==> config.mk <==
export PLATFORM = ihp-sg13g2
export DESIGN_NAME = operand2_issue_stage_flat
export DESIGN_NICKNAME = d
export VERILOG_FILES = /design/src/rtl/operand2_issue_stage_pkg.sv /design/src/rtl/operand2_issue_stage_if.sv /design/src/rtl/operand2_issue_stage_skid_buf.sv /design/src/rtl/operand2_issue_stage.sv /design/src/flat_wrapper.sv
export SDC_FILE = /design/constraint.sdc
export NUM_CORES = 1
export LEC_CHECK = 0
export BUFFER_PORTS_ARGS = -buffer_cell sg13g2_buf_4
export CAP_MARGIN = 20
export CORE_MARGIN = 20
export CORE_UTILIZATION = 55
export DETAILED_ROUTE_END_ITERATION = 10
export GPL_TIMING_DRIVEN = 0
export PLACE_DENSITY = 0.85
export SETUP_SLACK_MARGIN = 0.02
export SLEW_MARGIN = 25
export SYNTH_ARGS = -nofsm -noshare
export SYNTH_HDL_FRONTEND = slang
export SYNTH_SLANG_ARGS = --single-unit
export TNS_END_PERCENT = 50
==> constraint.sdc <==
create_clock -name clk -period 2.8 [get_ports clk]
set_input_delay 0.56 -clock clk [delete_from_list [all_inputs] [get_ports clk]]
set_output_delay 0.56 -clock clk [all_outputs]
set_load 0.05 [all_outputs]
==> src/rtl/operand2_issue_stage_pkg.sv <==
// Shared types for the operand-2 issue stage: opcode class bounds, source tags, payload.
// The OPND2_FWD_EN build option (see top) is the only user of SRC_FWD.
package operand2_issue_stage_pkg;

  localparam logic [3:0] OP_ADD       = 4'h0;
  localparam logic [3:0] OP_RS2_LAST  = 4'h4;
  localparam logic [3:0] OP_IMM_FIRST = 4'h5;
  localparam logic [3:0] OP_IMM_LAST  = 4'h7;

  typedef enum logic [1:0] {
    SRC_ZERO = 2'b00,
    SRC_RS2  = 2'b01,
    SRC_IMM  = 2'b10,
    SRC_FWD  = 2'b11
  } src_e;

  // Default-width payload; the top declares its own copy sized by its N parameter.
  localparam int OPND_W = 16;

  typedef struct packed {
    logic [OPND_W-1:0] data;
    src_e              src;
  } opnd2_t;

endpackage

==> src/rtl/operand2_issue_stage_if.sv <==
// Decode->ALU operand-2 handshake bundle. master = upstream/ALU side, slave = issue stage.
interface operand2_issue_stage_if #(
  parameter int N       = 16,
  parameter int IMM_W   = 8,
  parameter int RADDR_W = 4
);
  logic               in_valid;
  logic               in_ready;
  logic [3:0]         opcode;
  logic [N-1:0]       rs2_in;
  logic [RADDR_W-1:0] rs2_addr;
  logic [IMM_W-1:0]   imm_in;
  logic               fwd_valid;
  logic [RADDR_W-1:0] fwd_rd;
  logic [N-1:0]       fwd_data;
  logic               out_valid;
  logic               out_ready;
  logic [N-1:0]       input2;
  logic [1:0]         out_src;

  modport master (
    output in_valid, opcode, rs2_in, rs2_addr, imm_in,
           fwd_valid, fwd_rd, fwd_data, out_ready,
    input  in_ready, out_valid, input2, out_src
  );

  modport slave (
    input  in_valid, opcode, rs2_in, rs2_addr, imm_in,
           fwd_valid, fwd_rd, fwd_data, out_ready,
    output in_ready, out_valid, input2, out_src
  );
endinterface

==> src/rtl/operand2_issue_stage_skid_buf.sv <==
// Generic 2-entry FIFO-ordered valid/ready buffer; head drives the output straight from a register.
module operand2_issue_stage_skid_buf #(
  parameter int W = 18
) (
  input  logic         clk,
  input  logic         rst,
  input  logic         i_valid,
  output logic         o_ready,
  input  logic [W-1:0] i_data,
  output logic         o_valid,
  input  logic         i_ready,
  output logic [W-1:0] o_data
);
  logic [1:0]   r_count;
  logic [1:0]   w_count_nxt;
  logic [W-1:0] r_head;
  logic [W-1:0] r_tail;
  logic         r_in_ready;
  logic         w_push;
  logic         w_pop;

  assign w_push  = i_valid & r_in_ready;
  assign w_pop   = (r_count != 2'd0) & i_ready;
  assign o_ready = r_in_ready;
  assign o_valid = (r_count != 2'd0);
  assign o_data  = r_head;

  always_comb begin
    w_count_nxt = r_count;
    if (w_push && !w_pop)      w_count_nxt = r_count + 2'd1;
    else if (!w_push && w_pop) w_count_nxt = r_count - 2'd1;
  end

  always_ff @(posedge clk) begin
    if (rst) begin
      r_count    <= 2'd0;
      r_head     <= '0;
      r_tail     <= '0;
      r_in_ready <= 1'b0;
    end else begin
      r_count    <= w_count_nxt;
      // Registered ready: equals (count < 2) for the cycle that follows.
      r_in_ready <= (w_count_nxt != 2'd2);
      case (r_count)
        2'd0: if (w_push) r_head <= i_data;
        2'd1: begin
          if (w_push && w_pop) r_head <= i_data;
          else if (w_push)     r_tail <= i_data;
        end
        default: if (w_pop) r_head <= r_tail;
      endcase
    end
  end
endmodule

==> src/rtl/operand2_issue_stage.sv <==
// Registered second-operand selector (rs2 / sign-extended imm / zero) feeding a 2-entry buffer.
// Build option OPND2_FWD_EN: rs2-class opcodes take the writeback result on a rd/rs2 index match.
module operand2_issue_stage
  import operand2_issue_stage_pkg::*;
#(
  parameter int N       = 16,
  parameter int IMM_W   = 8,
  parameter int RADDR_W = 4
) (
  input logic                   clk,
  input logic                   rst,
  operand2_issue_stage_if.slave bus
);
  typedef struct packed {
    logic [N-1:0] data;
    src_e         src;
  } opnd2_n_t;

  opnd2_n_t     w_sel;
  opnd2_n_t     w_head;
  logic [N-1:0] w_imm_ext;
  logic         w_out_valid;
  logic         w_in_ready;

  // Signed cast sign-extends from imm_in[IMM_W-1]; with IMM_W == N it is a plain copy.
  assign w_imm_ext = N'($signed(bus.imm_in));

  always_comb begin
    w_sel.data = '0;
    w_sel.src  = SRC_ZERO;
    if (bus.opcode <= OP_RS2_LAST) begin
      w_sel.data = bus.rs2_in;
      w_sel.src  = SRC_RS2;
`ifdef OPND2_FWD_EN
      if (bus.fwd_valid && (bus.fwd_rd == bus.rs2_addr)) begin
        w_sel.data = bus.fwd_data;
        w_sel.src  = SRC_FWD;
      end
`endif
    end else if (bus.opcode <= OP_IMM_LAST) begin
      w_sel.data = w_imm_ext;
      w_sel.src  = SRC_IMM;
    end
  end

`ifndef OPND2_FWD_EN
  logic w_unused_fwd;
  assign w_unused_fwd = ^{bus.fwd_valid, bus.fwd_rd, bus.fwd_data, bus.rs2_addr};
`endif

  operand2_issue_stage_skid_buf #(
    .W($bits(opnd2_n_t))
  ) u_buf (
    .clk     (clk),
    .rst     (rst),
    .i_valid (bus.in_valid),
    .o_ready (w_in_ready),
    .i_data  (w_sel),
    .o_valid (w_out_valid),
    .i_ready (bus.out_ready),
    .o_data  (w_head)
  );

  assign bus.in_ready  = w_in_ready;
  assign bus.out_valid = w_out_valid;
  assign bus.input2    = w_head.data;
  assign bus.out_src   = w_head.src;
endmodule

==> src/flat_wrapper.sv <==
// flat-port wrapper written by rule: the top's interface ports become plain ports
module operand2_issue_stage_flat import operand2_issue_stage_pkg::*;
#(
  parameter int N       = 16,
  parameter int IMM_W   = 8,
  parameter int RADDR_W = 4
)
  (clk, rst, bus_in_valid, bus_opcode, bus_rs2_in, bus_rs2_addr, bus_imm_in, bus_fwd_valid, bus_fwd_rd, bus_fwd_data, bus_out_ready, bus_in_ready, bus_out_valid, bus_input2, bus_out_src);
  operand2_issue_stage_if #(.N(N), .IMM_W(IMM_W), .RADDR_W(RADDR_W)) bus_i ();
  input logic clk;
  input logic rst;
  input wire logic [$bits(bus_i.in_valid)-1:0] bus_in_valid;
  input wire logic [$bits(bus_i.opcode)-1:0] bus_opcode;
  input wire logic [$bits(bus_i.rs2_in)-1:0] bus_rs2_in;
  input wire logic [$bits(bus_i.rs2_addr)-1:0] bus_rs2_addr;
  input wire logic [$bits(bus_i.imm_in)-1:0] bus_imm_in;
  input wire logic [$bits(bus_i.fwd_valid)-1:0] bus_fwd_valid;
  input wire logic [$bits(bus_i.fwd_rd)-1:0] bus_fwd_rd;
  input wire logic [$bits(bus_i.fwd_data)-1:0] bus_fwd_data;
  input wire logic [$bits(bus_i.out_ready)-1:0] bus_out_ready;
  output wire logic [$bits(bus_i.in_ready)-1:0] bus_in_ready;
  output wire logic [$bits(bus_i.out_valid)-1:0] bus_out_valid;
  output wire logic [$bits(bus_i.input2)-1:0] bus_input2;
  output wire logic [$bits(bus_i.out_src)-1:0] bus_out_src;
  assign bus_i.in_valid = bus_in_valid;
  assign bus_i.opcode = bus_opcode;
  assign bus_i.rs2_in = bus_rs2_in;
  assign bus_i.rs2_addr = bus_rs2_addr;
  assign bus_i.imm_in = bus_imm_in;
  assign bus_i.fwd_valid = bus_fwd_valid;
  assign bus_i.fwd_rd = bus_fwd_rd;
  assign bus_i.fwd_data = bus_fwd_data;
  assign bus_i.out_ready = bus_out_ready;
  assign bus_in_ready = bus_i.in_ready;
  assign bus_out_valid = bus_i.out_valid;
  assign bus_input2 = bus_i.input2;
  assign bus_out_src = bus_i.out_src;
  operand2_issue_stage #(.N(N), .IMM_W(IMM_W), .RADDR_W(RADDR_W)) u_core (.clk(clk), .rst(rst), .bus(bus_i));
endmodule
[Word-level counts from Yosys, hierarchy flattened]
Index checks and enable logic that the tools add are counted.
Storage, ports and cells
  bits in read-only memories: 0
  memories: 0
  input bits: 57
  register bits after elaboration: 39
  output and inout port bits: 20
  bits in latches: 0
  logic and storage cells: 33
  memory bits (writable): 0
Cells by class
  $lt $le $gt $ge: 2
  add/subtract/negate cells: 2
  eq/ne operators: 4
  mux-type cells: 8
  multiply operators: 0
  reductions and logical operators: 10
  divide/modulo/power cells: 0
  bitwise logic cells: 3
  shifts and indexed selects: 0
Operators by type and width (number)
  18-bit two-way mux: 5
  18-bit one-hot mux with 2 select lines: 1
  4-bit by 3-bit <= comparator with 1-bit output (second input constant): 2
  2-bit != test (second input constant): 3
  3-bit AND reduction: 2
  2-bit two-way mux: 2
  1-bit logical AND: 3
  3-bit nonzero test: 1
  2-bit by 1-bit adder with 2-bit output (second input constant): 1
  1-bit bitwise AND: 2
  2-bit by 1-bit equality test with 1-bit output (second input constant): 1
  1-bit zero test: 2
  2-bit zero test: 1
  2-bit nonzero test: 1
  2-bit by 1-bit subtractor with 2-bit output (second input constant): 1
  1-bit NOT: 1

[Logic depth before layout (Yosys ltp)]
Gate-level depths: netlist of run 1.
  depth in word-level cells: 6
  mapped depth: 7
  gate-level depth less buffers: 4

[Modules after synthesis]
From an unflattened synthesis of run 1, not the netlist that was laid out.
Second synthesis, totals
  cell total of the unflattened synthesis: 265
  area, all modules: 4419.9 um2
Modules (own cells, without submodules)
  operand2_issue_stage_skid_buf: cells an instance 223, area each 3957.2 um2, times used 1, sequential area each 1910.6 um2
  operand2_issue_stage: cells an instance 42, area each 462.7 um2, times used 1, sequential area each 0.0 um2

[Least setup slack after synthesis of run 1]
OpenSTA, ideal clock, no wires.
  kind: input-to-reg
  from: input bus_out_ready
  to: register u_core.u_buf.r_tail[11]
  library setup time: 0.117 ns
  path buffers: 2
  setup slack: 1.486 ns
  arrival: 1.197 ns
  stages on the path: 6
  data required time: 2.683 ns
  cells stage by stage: nand2b_2 or4_1 buf_4 buf_16 a21oi_2 a21o_1
On the way
  cells in the longest elaborated chain, start to end: 4
Ends and longest elaborated chain
  start: declaration: line flat_wrapper.sv:20  | input wire logic [$bits(bus_i.out_ready)-1:0] bus_out_ready;
  1-bit bitwise AND: line operand2_issue_stage_skid_buf.sv:23  | assign w_pop = (r_count != 2'd0) & i_ready;
  1-bit logical AND: line operand2_issue_stage_skid_buf.sv:47  | if (w_push && w_pop) r_head <= i_data;
  1-bit NOT (no line)
  3-bit AND reduction (no line)
  end signal: assignment: line operand2_issue_stage_skid_buf.sv:48  | else if (w_push) r_tail <= i_data;
  end: declaration: line operand2_issue_stage_skid_buf.sv:17  | logic [W-1:0] r_tail;
Every way passes these cells.
A chain may end at the register's enable or synchronous reset.

[Worst setup path after layout of run 1]
  from: input bus_opcode[3]
  to: register u_core.u_buf.r_tail[2]
On the way
  cells in the longest elaborated chain, start to end: 3
  elaborated cells between the ends (all ways): 4
  those cells by class: order compare (2); mux (2)
Ends and longest elaborated chain
  start: declaration: line flat_wrapper.sv:13  | input wire logic [$bits(bus_i.opcode)-1:0] bus_opcode;
  4-bit by 3-bit <= comparator with 1-bit output: line operand2_issue_stage.sv:40  | end else if (bus.opcode <= OP_IMM_LAST) begin
  18-bit two-way mux: line operand2_issue_stage.sv:40
  18-bit two-way mux *: line operand2_issue_stage.sv:31  | if (bus.opcode <= OP_RS2_LAST) begin
Every way passes the cells marked *; elsewhere a longest branch is shown, timed or not.

==> summary.md, run 1 <==
| Metric | Value |
|---|---|
| Outcome | `finished clean` |
| Antenna-violating nets left | `0` |
| Num ports | `77` |
| CTS resizes | `0` |
| RSZ-0062 raised after global routing | `no` |
| Top cells by area, synth | `dfrbpq_1, a221oi_1, a21o_1` |
| Metal3 wire length | `3850 µm` |
| # rows | `21` |
| LEAKAGE | `126 nW` |
| Mapped cell area | `4030 µm²` |
| Placed wire-length estimate | `7270 µm` |
| Max-Cap Viols | `0` |
| HP Class | `flop to flop` |
| Final worst-path setup slack | `1.15 ns` |
| CP Data Required Time | `2.90 ns` |
| Initial core utilization | `0.597` |
| Max-slew violation count | `0` |
| Routed Metal4 length | `506 µm` |
| Worst setup EP type | `flop` |
| Ant diodes | `0` |
| CTS tree | `done` |
| Worst-path clk slew | `0.04 ns` |
| Final setup fails | `0` |
| Crit path time final | `1.65 ns` |
| Actual slew at the worst max-slew pin | `0.279 ns` |
| Global Route Usage Sum | `0.0803` |
| Drt first-iter violations | `177` |
| Vias in the first global route | `2173` |
| Grt total ovfl | `0` |
| Post-route DRC | `0` |
| P&R area growth vs syn | `31.5%` |
| Die Wd | `126 µm` |
| Clock Tree Root | `buf_4` |
| Fmax | `607 MHz` |
| Post-place setup slack | `0.932 ns` |
| N_taps | `0` |
| Initial antenna violation count | `0` |
| Top-count cell post-synth | `dfrbpq_1` |
| Startpoint types | `primary input` |
| Global-route wire length before repair | `14000 µm` |
| Post-Synthesis Cells | `247` |
| Yosys top cell area share | `0.475` |
| Power Density | `228 nW/µm²` |
| Slew margin rel. | `0.889` |
| CTS sink count | `39` |
| Inserted Clock Buffers | `9` |
| Synthesized flop and latch total | `39` |
| Syn. warnings | `1` |
| Final instance area | `5290 µm²` |
| Buffers on Ports | `50` |
| Area leader, netlist | `dfrbpq_1` |
| Nets | `421` |
| Drt total wl | `9030 µm` |
| DR vias | `2123` |
| Crit Path Max Fanout | `8` |
| Fin Clk Skew | `0.00691 ns` |
| Largest buffer count on any clock path | `2` |
| Latest clock arrival within the worst-skew pair | `0.22 ns` |
| Core area | `6740 µm²` |
| Mean Syn Cell Area | `16.3 µm²` |
| Cts hold-fix bufs | `0` |
| Setup bufs post-CTS | `0` |
| H-Tree Depth | `3` |
| Post-synthesis sequential area ratio | `0.475` |
| Setup CP Type | `primary input to flop` |
| Placed inst area | `5160 µm²` |
| Max-fanout violation count | `0` |
| Worst EP arrival | `1.75 ns` |
| Metal2 wire length | `4670 µm` |
| Fin crit share | `0.589` |
| Die extent in y | `126 µm` |
| Fin. Hold Viols | `0` |
| Peak VDD IR | `3.19 mV` |
| Via/cell ratio | `5.85` |
| Share of cells above drive strength 1 | `0.259` |
| WL per Instance | `24.9 µm` |
| Placer Congestion | `0.520` |
| First-pass DRT Iterations | `4` |
| Largest net degree at the start of global routing | `9` |
| Most used DFF post-synth | `dfrbpq_1` |
| Die area | `15800 µm²` |
| Yosys cell types | `33` |
| TNS Setup | `0 ns` |
| Commonest cells in the netlist | `dfrbpq_1, inv_1, a21oi_1` |
==> final cells by class <==
| cell class | instances | area, µm² |
|---|---|---|
| Inverter | 27 | 147 |
| Multi-Input combinational cell | 159 | 1680 |
| Clock inverter | 1 | 5.44 |
| Sequential cell | 39 | 1910 |
| Tie cell | 39 | 283 |
| Clock buffer | 9 | 131 |
| Buffer | 21 | 279 |
| Fill cell | 295 | 1450 |
| Timing Repair Buffer | 68 | 856 |
==> report_power, final <==
group | switching [mW] | internal [mW]
sequential | 0.00773 | 0.778
combinational | 0.106 | 0.0758
clock | 0.121 | 0.119
==> sequential cells by signal, summed over array words and instances, names as in the netlist <==
name / flops
u_core.u_buf.r_tail: 18
u_core.u_buf.o_ready: 1
u_core.u_buf.o_data: 18
u_core.u_buf.r_count: 2
==> through the flow <==
stage	power, mW	util	instances	hold WS [ns]
final	1.21	0.785	363	0.302
after global routing	1.25	0.785	363	0.319
after CTS	1.21	0.785	363	0.305
after detailed placement	0.975	0.765	353	0.294
after global placement	0.966	0.745	335	0.292
after floorplan	0.898	-	285	0.280
==> placed cells by master, fill, tap and decap left out, types with 2 or more instances in the layout <==
cell type / netlist / final
a21o_1: 17 / 17
a21oi_1: 19 / 19
a21oi_2: 10 / 10
a221oi_1: 18 / 18
and2_1: 2 / 2
buf_1: 5 / 23
buf_2: 7 / 7
buf_4: 6 / 65
buf_8: 2 / 2
dfrbpq_1: 39 / 39
inv_1: 27 / 28
nand2_1: 17 / 17
nand2b_1: 4 / 4
nand3_1: 8 / 8
nand3b_1: 2 / 2
nor2_1: 2 / 2
nor2b_1: 9 / 9
nor3_1: 11 / 11
nor3_2: 2 / 2
o21ai_1: 17 / 17
or2_1: 9 / 9
or2_2: 3 / 3
tiehi: 1 / 39
==> logic make-up (layout without fill, tap and decap cells) <==
family | Yosys count | count (layout) | share of synthesized area
AO/OA/AOI/OAI | 82 | 82 | 0.238
AND/OR/NAND/NOR | 76 | 76 | 0.176
buffers and inverters | 48 | 126 | 0.106
flip-flops | 39 | 39 | 0.475
other | 1 | 39 | 0.00180
XOR/XNOR | 1 | 1 | 0.00361
==> layer usage <==
| layer | global-route usage | vias up | part of all wire |
|---|---|---|---|
| Metal1 | - | 1078 | - |
| Metal2 | 0.213 | 957 | 0.52 |
| Metal3 | 0.120 | 88 | 0.43 |
| Metal4 | 0 | 0 | 0.056 |
| Metal5 | 0 | - | 0 |
==> critical path, stage by stage <==
cell     delay [ns]
buf_4          0.06
or2_1          0.11
buf_4          0.08
buf_1          0.16
or4_1          0.20
buf_4          0.11
buf_16         0.08
buf_1          0.20
a21oi_2        0.10
a21o_1         0.09
==> path summary, 6_finish.rpt <==
check / from / to / slack (ns) / cells past startpoint
worst max-delay path: bus_opcode[3] / u_core.u_buf.r_tail[2] / 1.15 / 10
worst min-delay path: u_core.u_buf.o_data[1] / u_core.u_buf.o_data[1] / 0.30 / 2
worst max register to register: u_core.u_buf.r_count[1] / u_core.u_buf.o_data[9] / 1.39 / 9
worst min register to register: u_core.u_buf.o_data[1] / u_core.u_buf.o_data[1] / 0.30 / 2
Power figures use the tool's default switching activity.
==> run 2, diff against run 1 <==
CORE_UTILIZATION = 47   (was 55)
PLACE_DENSITY = 0.77   (was 0.85)
clock period = 1.34 ns   (was 2.8 ns; I/O delays follow)
==> run 2 against run 1 <==
  * Via count down 4.1%
  * Die area up 11%
  * Clock power up 120%
  * Critical endpoint unchanged
  * Largest power group unchanged
==> summary.md, run 2 (synthesized netlist as in run 1, its figures left out) <==
| Metric | Value |
|---|---|
| Outcome | `finished clean (unchanged)` |
| CTS tree | `done (unchanged)` |
| Inserted Clock Buffers | `9 (unchanged)` |
| Worst EP arrival | `1.38 ns (was 1.75 ns)` |
| WL per Instance | `24.7 µm (was 24.9 µm)` |
| Global-route wire length before repair | `13800 µm (was 14000 µm)` |
| WP buf/inv | `5 (was 6)` |
| Fmax | `792 MHz` |
| Core area | `8010 µm² (was 6740 µm²)` |
| Fin Clk Skew | `0.00405 ns (was 0.00691 ns)` |
| Worst setup path end | `u_core.u_buf.r_tail[2] (unchanged)` |
| RSZ-0062 raised after global routing | `yes (was no)` |
| CP startpoint | `u_core.u_buf.r_count[1] (was bus_opcode[3])` |
| Placer Congestion | `0.506 (was 0.520)` |
| Startpoint types | `flop (was primary input)` |
| Cts hold-fix bufs | `0 (unchanged)` |
| Die area | `17600 µm² (was 15800 µm²)` |
| Fin. Hold Viols | `0 (unchanged)` |
| Die Wd | `133 µm (was 126 µm)` |
| Drt first-iter violations | `122 (was 177)` |
| Latest clock arrival within the worst-skew pair | `0.23 ns (was 0.22 ns)` |
| Ant diodes | `0 (unchanged)` |
| Slowest CP cell | `dfrbpq_1 (was or4_1)` |
| Final Total Pwr | `2.55 mW (was 1.21 mW)` |
| LEAKAGE | `198 nW (was 126 nW)` |
| CTS sink count | `39 (unchanged)` |
| Actual slew at the worst max-slew pin | `0.250 ns (was 0.279 ns)` |
| Crit path cell chain | `or2_1, buf_4, buf_2, or4_1, buf_4, buf_16, buf_2, a21oi_2, a21o_1 (was buf_4, or2_1, buf_4, buf_1, or4_1, buf_4, buf_16, buf_1, a21oi_2, a21o_1)` |
| Die extent in y | `133 µm (was 126 µm)` |
| TNS Setup | `0 ns (unchanged)` |
| Largest net degree at the start of global routing | `9 (unchanged)` |
| Worst setup EP type | `flop (unchanged)` |
| R2r setup slk | `0.08 ns (was 1.39 ns)` |
| Max-fanout violation count | `0 (unchanged)` |
| WHS | `0.206 ns (was 0.302 ns)` |
| Max-Cap Viols | `0 (unchanged)` |
| CP Data Required Time | `1.45 ns (was 2.90 ns)` |
| Crit Path Max Fanout | `8 (unchanged)` |
| R2r startpoint | `u_core.u_buf.r_count[1] (unchanged)` |
| Peak VDD IR | `7.39 mV (was 3.19 mV)` |
| Share of cells above drive strength 1 | `0.287 (was 0.259)` |
| Worst-path clk slew | `0.04 ns (about the same)` |
| Buffers on Ports | `50 (unchanged)` |
| P&R area growth vs syn | `32.3% (was 31.5%)` |
| Initial core utilization | `0.502 (was 0.597)` |
| Final setup fails | `0 (unchanged)` |
| Global Route Usage Sum | `0.0723 (was 0.0803)` |
| Commonest non-fill, non-tap cell in the layout | `buf_4 (unchanged)` |
| Family with the most delay on the worst path | `buffers and inverters (unchanged)` |
| # rows | `23 (was 21)` |
| Antenna-violating nets left | `0 (unchanged)` |
| Power Density | `478 nW/µm² (was 228 nW/µm²)` |
| Slew margin rel. | `0.900 (was 0.889)` |
| Post-route DRC | `0 (unchanged)` |
| Setup CP Type | `flop to flop (was primary input to flop)` |
| Via/cell ratio | `5.61 (was 5.85)` |
| Grt total ovfl | `0 (unchanged)` |
| Vias in the first global route | `2094 (was 2173)` |
| Critical R2R Capture | `u_core.u_buf.r_tail[2] (was u_core.u_buf.o_data[9])` |
| Sequential standard cell area | `1910 µm² (unchanged)` |
| Placed wire-length estimate | `7190 µm (was 7270 µm)` |
| Drt total wl | `8960 µm (was 9030 µm)` |
| WHS Path Cells | `2 (unchanged)` |
| Largest buffer count on any clock path | `2 (unchanged)` |
| Clock Tree Root | `buf_4 (unchanged)` |
| DR vias | `2037 (was 2123)` |
| Num ports | `77 (unchanged)` |
| H-Tree Depth | `3 (unchanged)` |
| Fin crit share | `0.942` |
| CP max stage delay | `0.18 ns (was 0.20 ns)` |
| Multi-input logic area | `1690 µm² (was 1680 µm²)` |
| First-pass DRT Iterations | `4 (unchanged)` |
| Most frequent cells in the layout | `buf_4, dfrbpq_1, tiehi (unchanged)` |
| Crit path time final | `1.26 ns` |
| HP Class | `primary input to flop (was flop to flop)` |
| # fillers | `434 (was 295)` |
| Max-slew violation count | `0 (unchanged)` |
| Final core occ | `0.665 (was 0.785)` |
| Cells on worst reg2reg path | `9 (unchanged)` |
| Critical path depth | `9 (was 10)` |
| N_taps | `0 (unchanged)` |
| Nets | `421 (unchanged)` |
| Initial antenna violation count | `0 (unchanged)` |
run 2: changes by cell type in the layout (fill, tap and decap cells not counted):
cell / before / now
buf_4: 65 / 67
buf_2: 7 / 14
buf_1: 23 / 14
nand2_2: 1 / 2
nand2_1: 17 / 16
run 2: where the power goes:
part	internal, mW	switching [mW]
registers	1.63	0.0162
logic	0.162	0.221
clock network	0.249	0.273
run 2: worst min-delay path by stage:
| stage | from | endpoint |
|---|---|---|
| floorplan | u_core.u_buf.r_tail[1] | u_core.u_buf.r_tail[1] |
| global placement | u_core.u_buf.o_data[1] | u_core.u_buf.o_data[1] |
| detailed placement | u_core.u_buf.o_data[1] | u_core.u_buf.o_data[1] |
| global route | rst | u_core.u_buf.o_data[1] |
| CTS | rst | u_core.u_buf.o_data[1] |
| finish | rst | u_core.u_buf.o_data[1] |
run 2: what timing repair did:
item	CTS	global route
endpoints found under the setup margin	19	23
setup buffers	0	0
resized for setup	5	7
run 2: per-stage QoR:
step	instance area, µm²	setup slack [ns]	instances
2_1_floorplan	4300	0.177	285
3_3_place_gp	5030	0.108	335
3_5_place_dp	5160	-0.215	353
4_1_cts	5300	0.0468	363
5_1_grt	5330	0.00489	363
6_report	5330	0.0773	363
run 2: layout make-up:
class / instances / share of cell area
clock inverter: 1 / 0.00102
timing repair buffer: 68 / 0.165
inverter: 27 / 0.0276
tie: 39 / 0.0532
clock buffer: 9 / 0.0245
multi-input combinational: 159 / 0.317
sequential: 39 / 0.359
buffer: 21 / 0.0535
run 2: per-layer routing:
metal | wire, µm | share of wire | up-vias | global-route usage
Metal1 | - | - | 1084 | -
Metal5 | 0 | 0 | - | 0
Metal3 | 4090 | 0.46 | 52 | 0.115
Metal2 | 4550 | 0.51 | 901 | 0.183
Metal4 | 319 | 0.036 | 0 | 0
==> run 3, diff against run 2 <==
RECOVER_POWER = 100   (was default)
SKIP_LAST_GASP = 1   (was default)
==> run 3 against run 2 <==
  * Global-route usage stayed put
  * Routed wire length up 0.37%
  * Clock power hardly changed
  * Final area fell by 3.9%
  * Sequential share of layout area increased by 1.4 points
  * Worst hold slack lost 0.0020 ns
  * Clock skew is 0.0014 ns higher
  * Power down 1.5%
  * Critical endpoint is now u_core.u_buf.r_tail[4]
==> summary.md, run 3 (synthesized netlist as in run 1, its figures left out) <==
| Metric | Value |
|---|---|
| Grt total ovfl | `0 (unchanged)` |
| DR vias | `2063 (was 2037)` |
| Global Route Usage Sum | `0.0723 (unchanged)` |
| Routed Metal4 length | `305 µm (was 319 µm)` |
| Final core occ | `0.639 (was 0.665)` |
| CP max stage delay | `0.18 ns (about the same)` |
| Actual slew at the worst max-slew pin | `0.236 ns (was 0.250 ns)` |
| Nets | `421 (unchanged)` |
| Post-route DRC | `0 (unchanged)` |
| Fmax | `794 MHz (was 792 MHz)` |
| Power Density | `490 nW/µm² (was 478 nW/µm²)` |
| Critical R2R Capture | `u_core.u_buf.r_tail[4] (was u_core.u_buf.r_tail[2])` |
| Die area | `17600 µm² (unchanged)` |
| Vias in the first global route | `2094 (unchanged)` |
| Cts hold-fix bufs | `0 (unchanged)` |
| First-pass DRT Iterations | `4 (unchanged)` |
| Max-fanout violation count | `0 (unchanged)` |
| Drt first-iter violations | `102 (was 122)` |
| WHS Path Cells | `2 (unchanged)` |
| Fin crit share | `0.940 (was 0.942)` |
| Startpoint types | `flop (unchanged)` |
| Max-Cap Viols | `0 (unchanged)` |
| RSZ-0062 raised after global routing | `yes (unchanged)` |
| LEAKAGE | `204 nW (was 198 nW)` |
| H-Tree Depth | `3 (unchanged)` |
| HP Class | `primary input to flop (unchanged)` |
| Die extent in y | `133 µm (unchanged)` |
| P&R area growth vs syn | `27.1% (was 32.3%)` |
| WL per Instance | `24.8 µm (was 24.7 µm)` |
| Metal3 wire length | `4100 µm (was 4090 µm)` |
| Final instance area | `5120 µm² (was 5330 µm²)` |
| Family with the most delay on the worst path | `buffers and inverters (unchanged)` |
| Fin Clk Skew | `0.00542 ns (was 0.00405 ns)` |
| Final setup fails | `0 (unchanged)` |
| Worst setup EP type | `flop (unchanged)` |
| R2r startpoint | `u_core.u_buf.r_count[1] (unchanged)` |
| Worst EP arrival | `1.37 ns (was 1.38 ns)` |
| Placed inst area | `5160 µm² (unchanged)` |
| Initial antenna violation count | `0 (unchanged)` |
| Antenna-violating nets left | `0 (unchanged)` |
| # rows | `23 (unchanged)` |
| Setup bufs post-CTS | `0 (unchanged)` |
| Placed wire-length estimate | `7190 µm (unchanged)` |
| Initial core utilization | `0.502 (unchanged)` |
| Max-slew violation count | `0 (unchanged)` |
| Crit path cell chain | `or2_1, buf_4, buf_2, or4_1, buf_4, buf_16, buf_2, a21oi_1, a21o_1 (was or2_1, buf_4, buf_2, or4_1, buf_4, buf_16, buf_2, a21oi_2, a21o_1)` |
| Ant diodes | `0 (unchanged)` |
| Most frequent cells in the layout | `buf_4, dfrbpq_1, tiehi (unchanged)` |
| Share of cells above drive strength 1 | `0.193 (was 0.287)` |
| Slew margin rel. | `0.906 (was 0.900)` |
| Latest clock arrival within the worst-skew pair | `0.23 ns (about the same)` |
| Largest buffer count on any clock path | `2 (unchanged)` |
| Min-Delay Startpoint | `rst (unchanged)` |
| Outcome | `finished clean (unchanged)` |
| Crit Path Max Fanout | `8 (unchanged)` |
| Num ports | `77 (unchanged)` |
| Via/cell ratio | `5.68 (was 5.61)` |
| Core area | `8010 µm² (unchanged)` |
| Clock Tree Root | `buf_4 (unchanged)` |
| Placer Congestion | `0.506 (unchanged)` |
| N_taps | `0 (unchanged)` |
| Inserted Clock Buffers | `9 (unchanged)` |
| Hold Path End | `u_core.u_buf.o_data[1] (unchanged)` |
| Buffers on Ports | `50 (unchanged)` |
| Drt total wl | `8990 µm (was 8960 µm)` |
| R2r setup slk | `0.08 ns (about the same)` |
| Fin. Hold Viols | `0 (unchanged)` |
| # fillers | `449 (was 434)` |
| Metal2 wire length | `4580 µm (was 4550 µm)` |
| Peak VDD IR | `5.99 mV (was 7.39 mV)` |
| Setup CP Type | `flop to flop (unchanged)` |
| CTS sink count | `39 (unchanged)` |
| Cells on worst reg2reg path | `9 (unchanged)` |
| CP Data Required Time | `1.45 ns (about the same)` |
| Slowest CP cell | `dfrbpq_1 (unchanged)` |
| Largest net degree at the start of global routing | `9 (unchanged)` |
| Worst-path clk slew | `0.04 ns (about the same)` |
| Commonest non-fill, non-tap cell in the layout | `buf_4 (unchanged)` |
| WP buf/inv | `5 (unchanged)` |
| Crit path time final | `1.26 ns (about the same)` |
| Die Wd | `133 µm (unchanged)` |
| Global-route wire length before repair | `13800 µm (unchanged)` |
| CTS tree | `done (unchanged)` |
-- run 3: report_power, final --
part           switching (mW)  internal, mW  total (mW)
Sequential             0.0138          1.63        1.64
Combinational           0.218         0.133       0.351
Clock                   0.271         0.248       0.520
Total                   0.503          2.01        2.51
-- run 3: what timing repair did --
| item | CTS | global route |
|---|---|---|
| endpoints found under the setup margin | 19 | 23 |
| pin swaps | 0 | 0 |
| resized for setup | 5 | 7 |
| cloned | 0 | 0 |
-- run 3: metrics by stage --
| step | cells | setup TNS [ns] | total power, mW | hold WS (ns) | setup slack [ns] |
|---|---|---|---|---|---|
| floorplan | 285 | 0 | 1.88 | 0.280 | 0.177 |
| global placement | 335 | 0 | 2.02 | 0.291 | 0.108 |
| detailed placement | 353 | -2.49 | 2.04 | 0.293 | -0.215 |
| CTS | 363 | 0 | 2.56 | 0.195 | 0.0468 |
| global route | 363 | 0 | 2.61 | 0.182 | 0.00826 |
| finish | 363 | 0 | 2.51 | 0.204 | 0.0798 |
-- run 3: worst register-to-register path: stages (launching register included) --
cell and delay (ns):
dfrbpq_1 0.18, or2_1 0.10, buf_4 0.08, buf_2 0.13
or4_1 0.17, buf_4 0.11, buf_16 0.08, buf_2 0.12
a21oi_1 0.09, a21o_1 0.08
-- run 3: routing by layer --
metal   vias up  GRT usage  part of all wire
Metal1     1081          -                 -
Metal2      927      0.183              0.51
Metal3       55      0.115              0.46
Metal4        0          0             0.034
Metal5        -          0                 0
-- run 3: cell type report --
type                       instances  area [µm²]  area share
clock buffer                       9         131      0.0255
multi-input combinational        159        1640       0.320
buffer                            21         272      0.0532
sequential                        39        1910       0.373
clock inverter                     1        5.44     0.00106
timing repair buffer              68         733       0.143
tie                               39         283      0.0553
inverter                          27         147      0.0287
-- run 3: worst max-delay path by stage --
stage                            start                      end  slack, ns  depth (start not counted)
3_3_place_gp             bus_opcode[3]  u_core.u_buf.o_data[12]       0.11                          6
5_1_grt        u_core.u_buf.r_count[1]   u_core.u_buf.o_data[4]      0.008                          8
6_report       u_core.u_buf.r_count[1]   u_core.u_buf.r_tail[4]       0.08                          9
3_5_place_dp             bus_opcode[3]  u_core.u_buf.r_tail[13]      -0.22                         10
2_1_floorplan     u_core.u_buf.o_ready  u_core.u_buf.r_tail[11]       0.18                          6
4_1_cts        u_core.u_buf.r_count[1]   u_core.u_buf.o_data[2]       0.05                          8
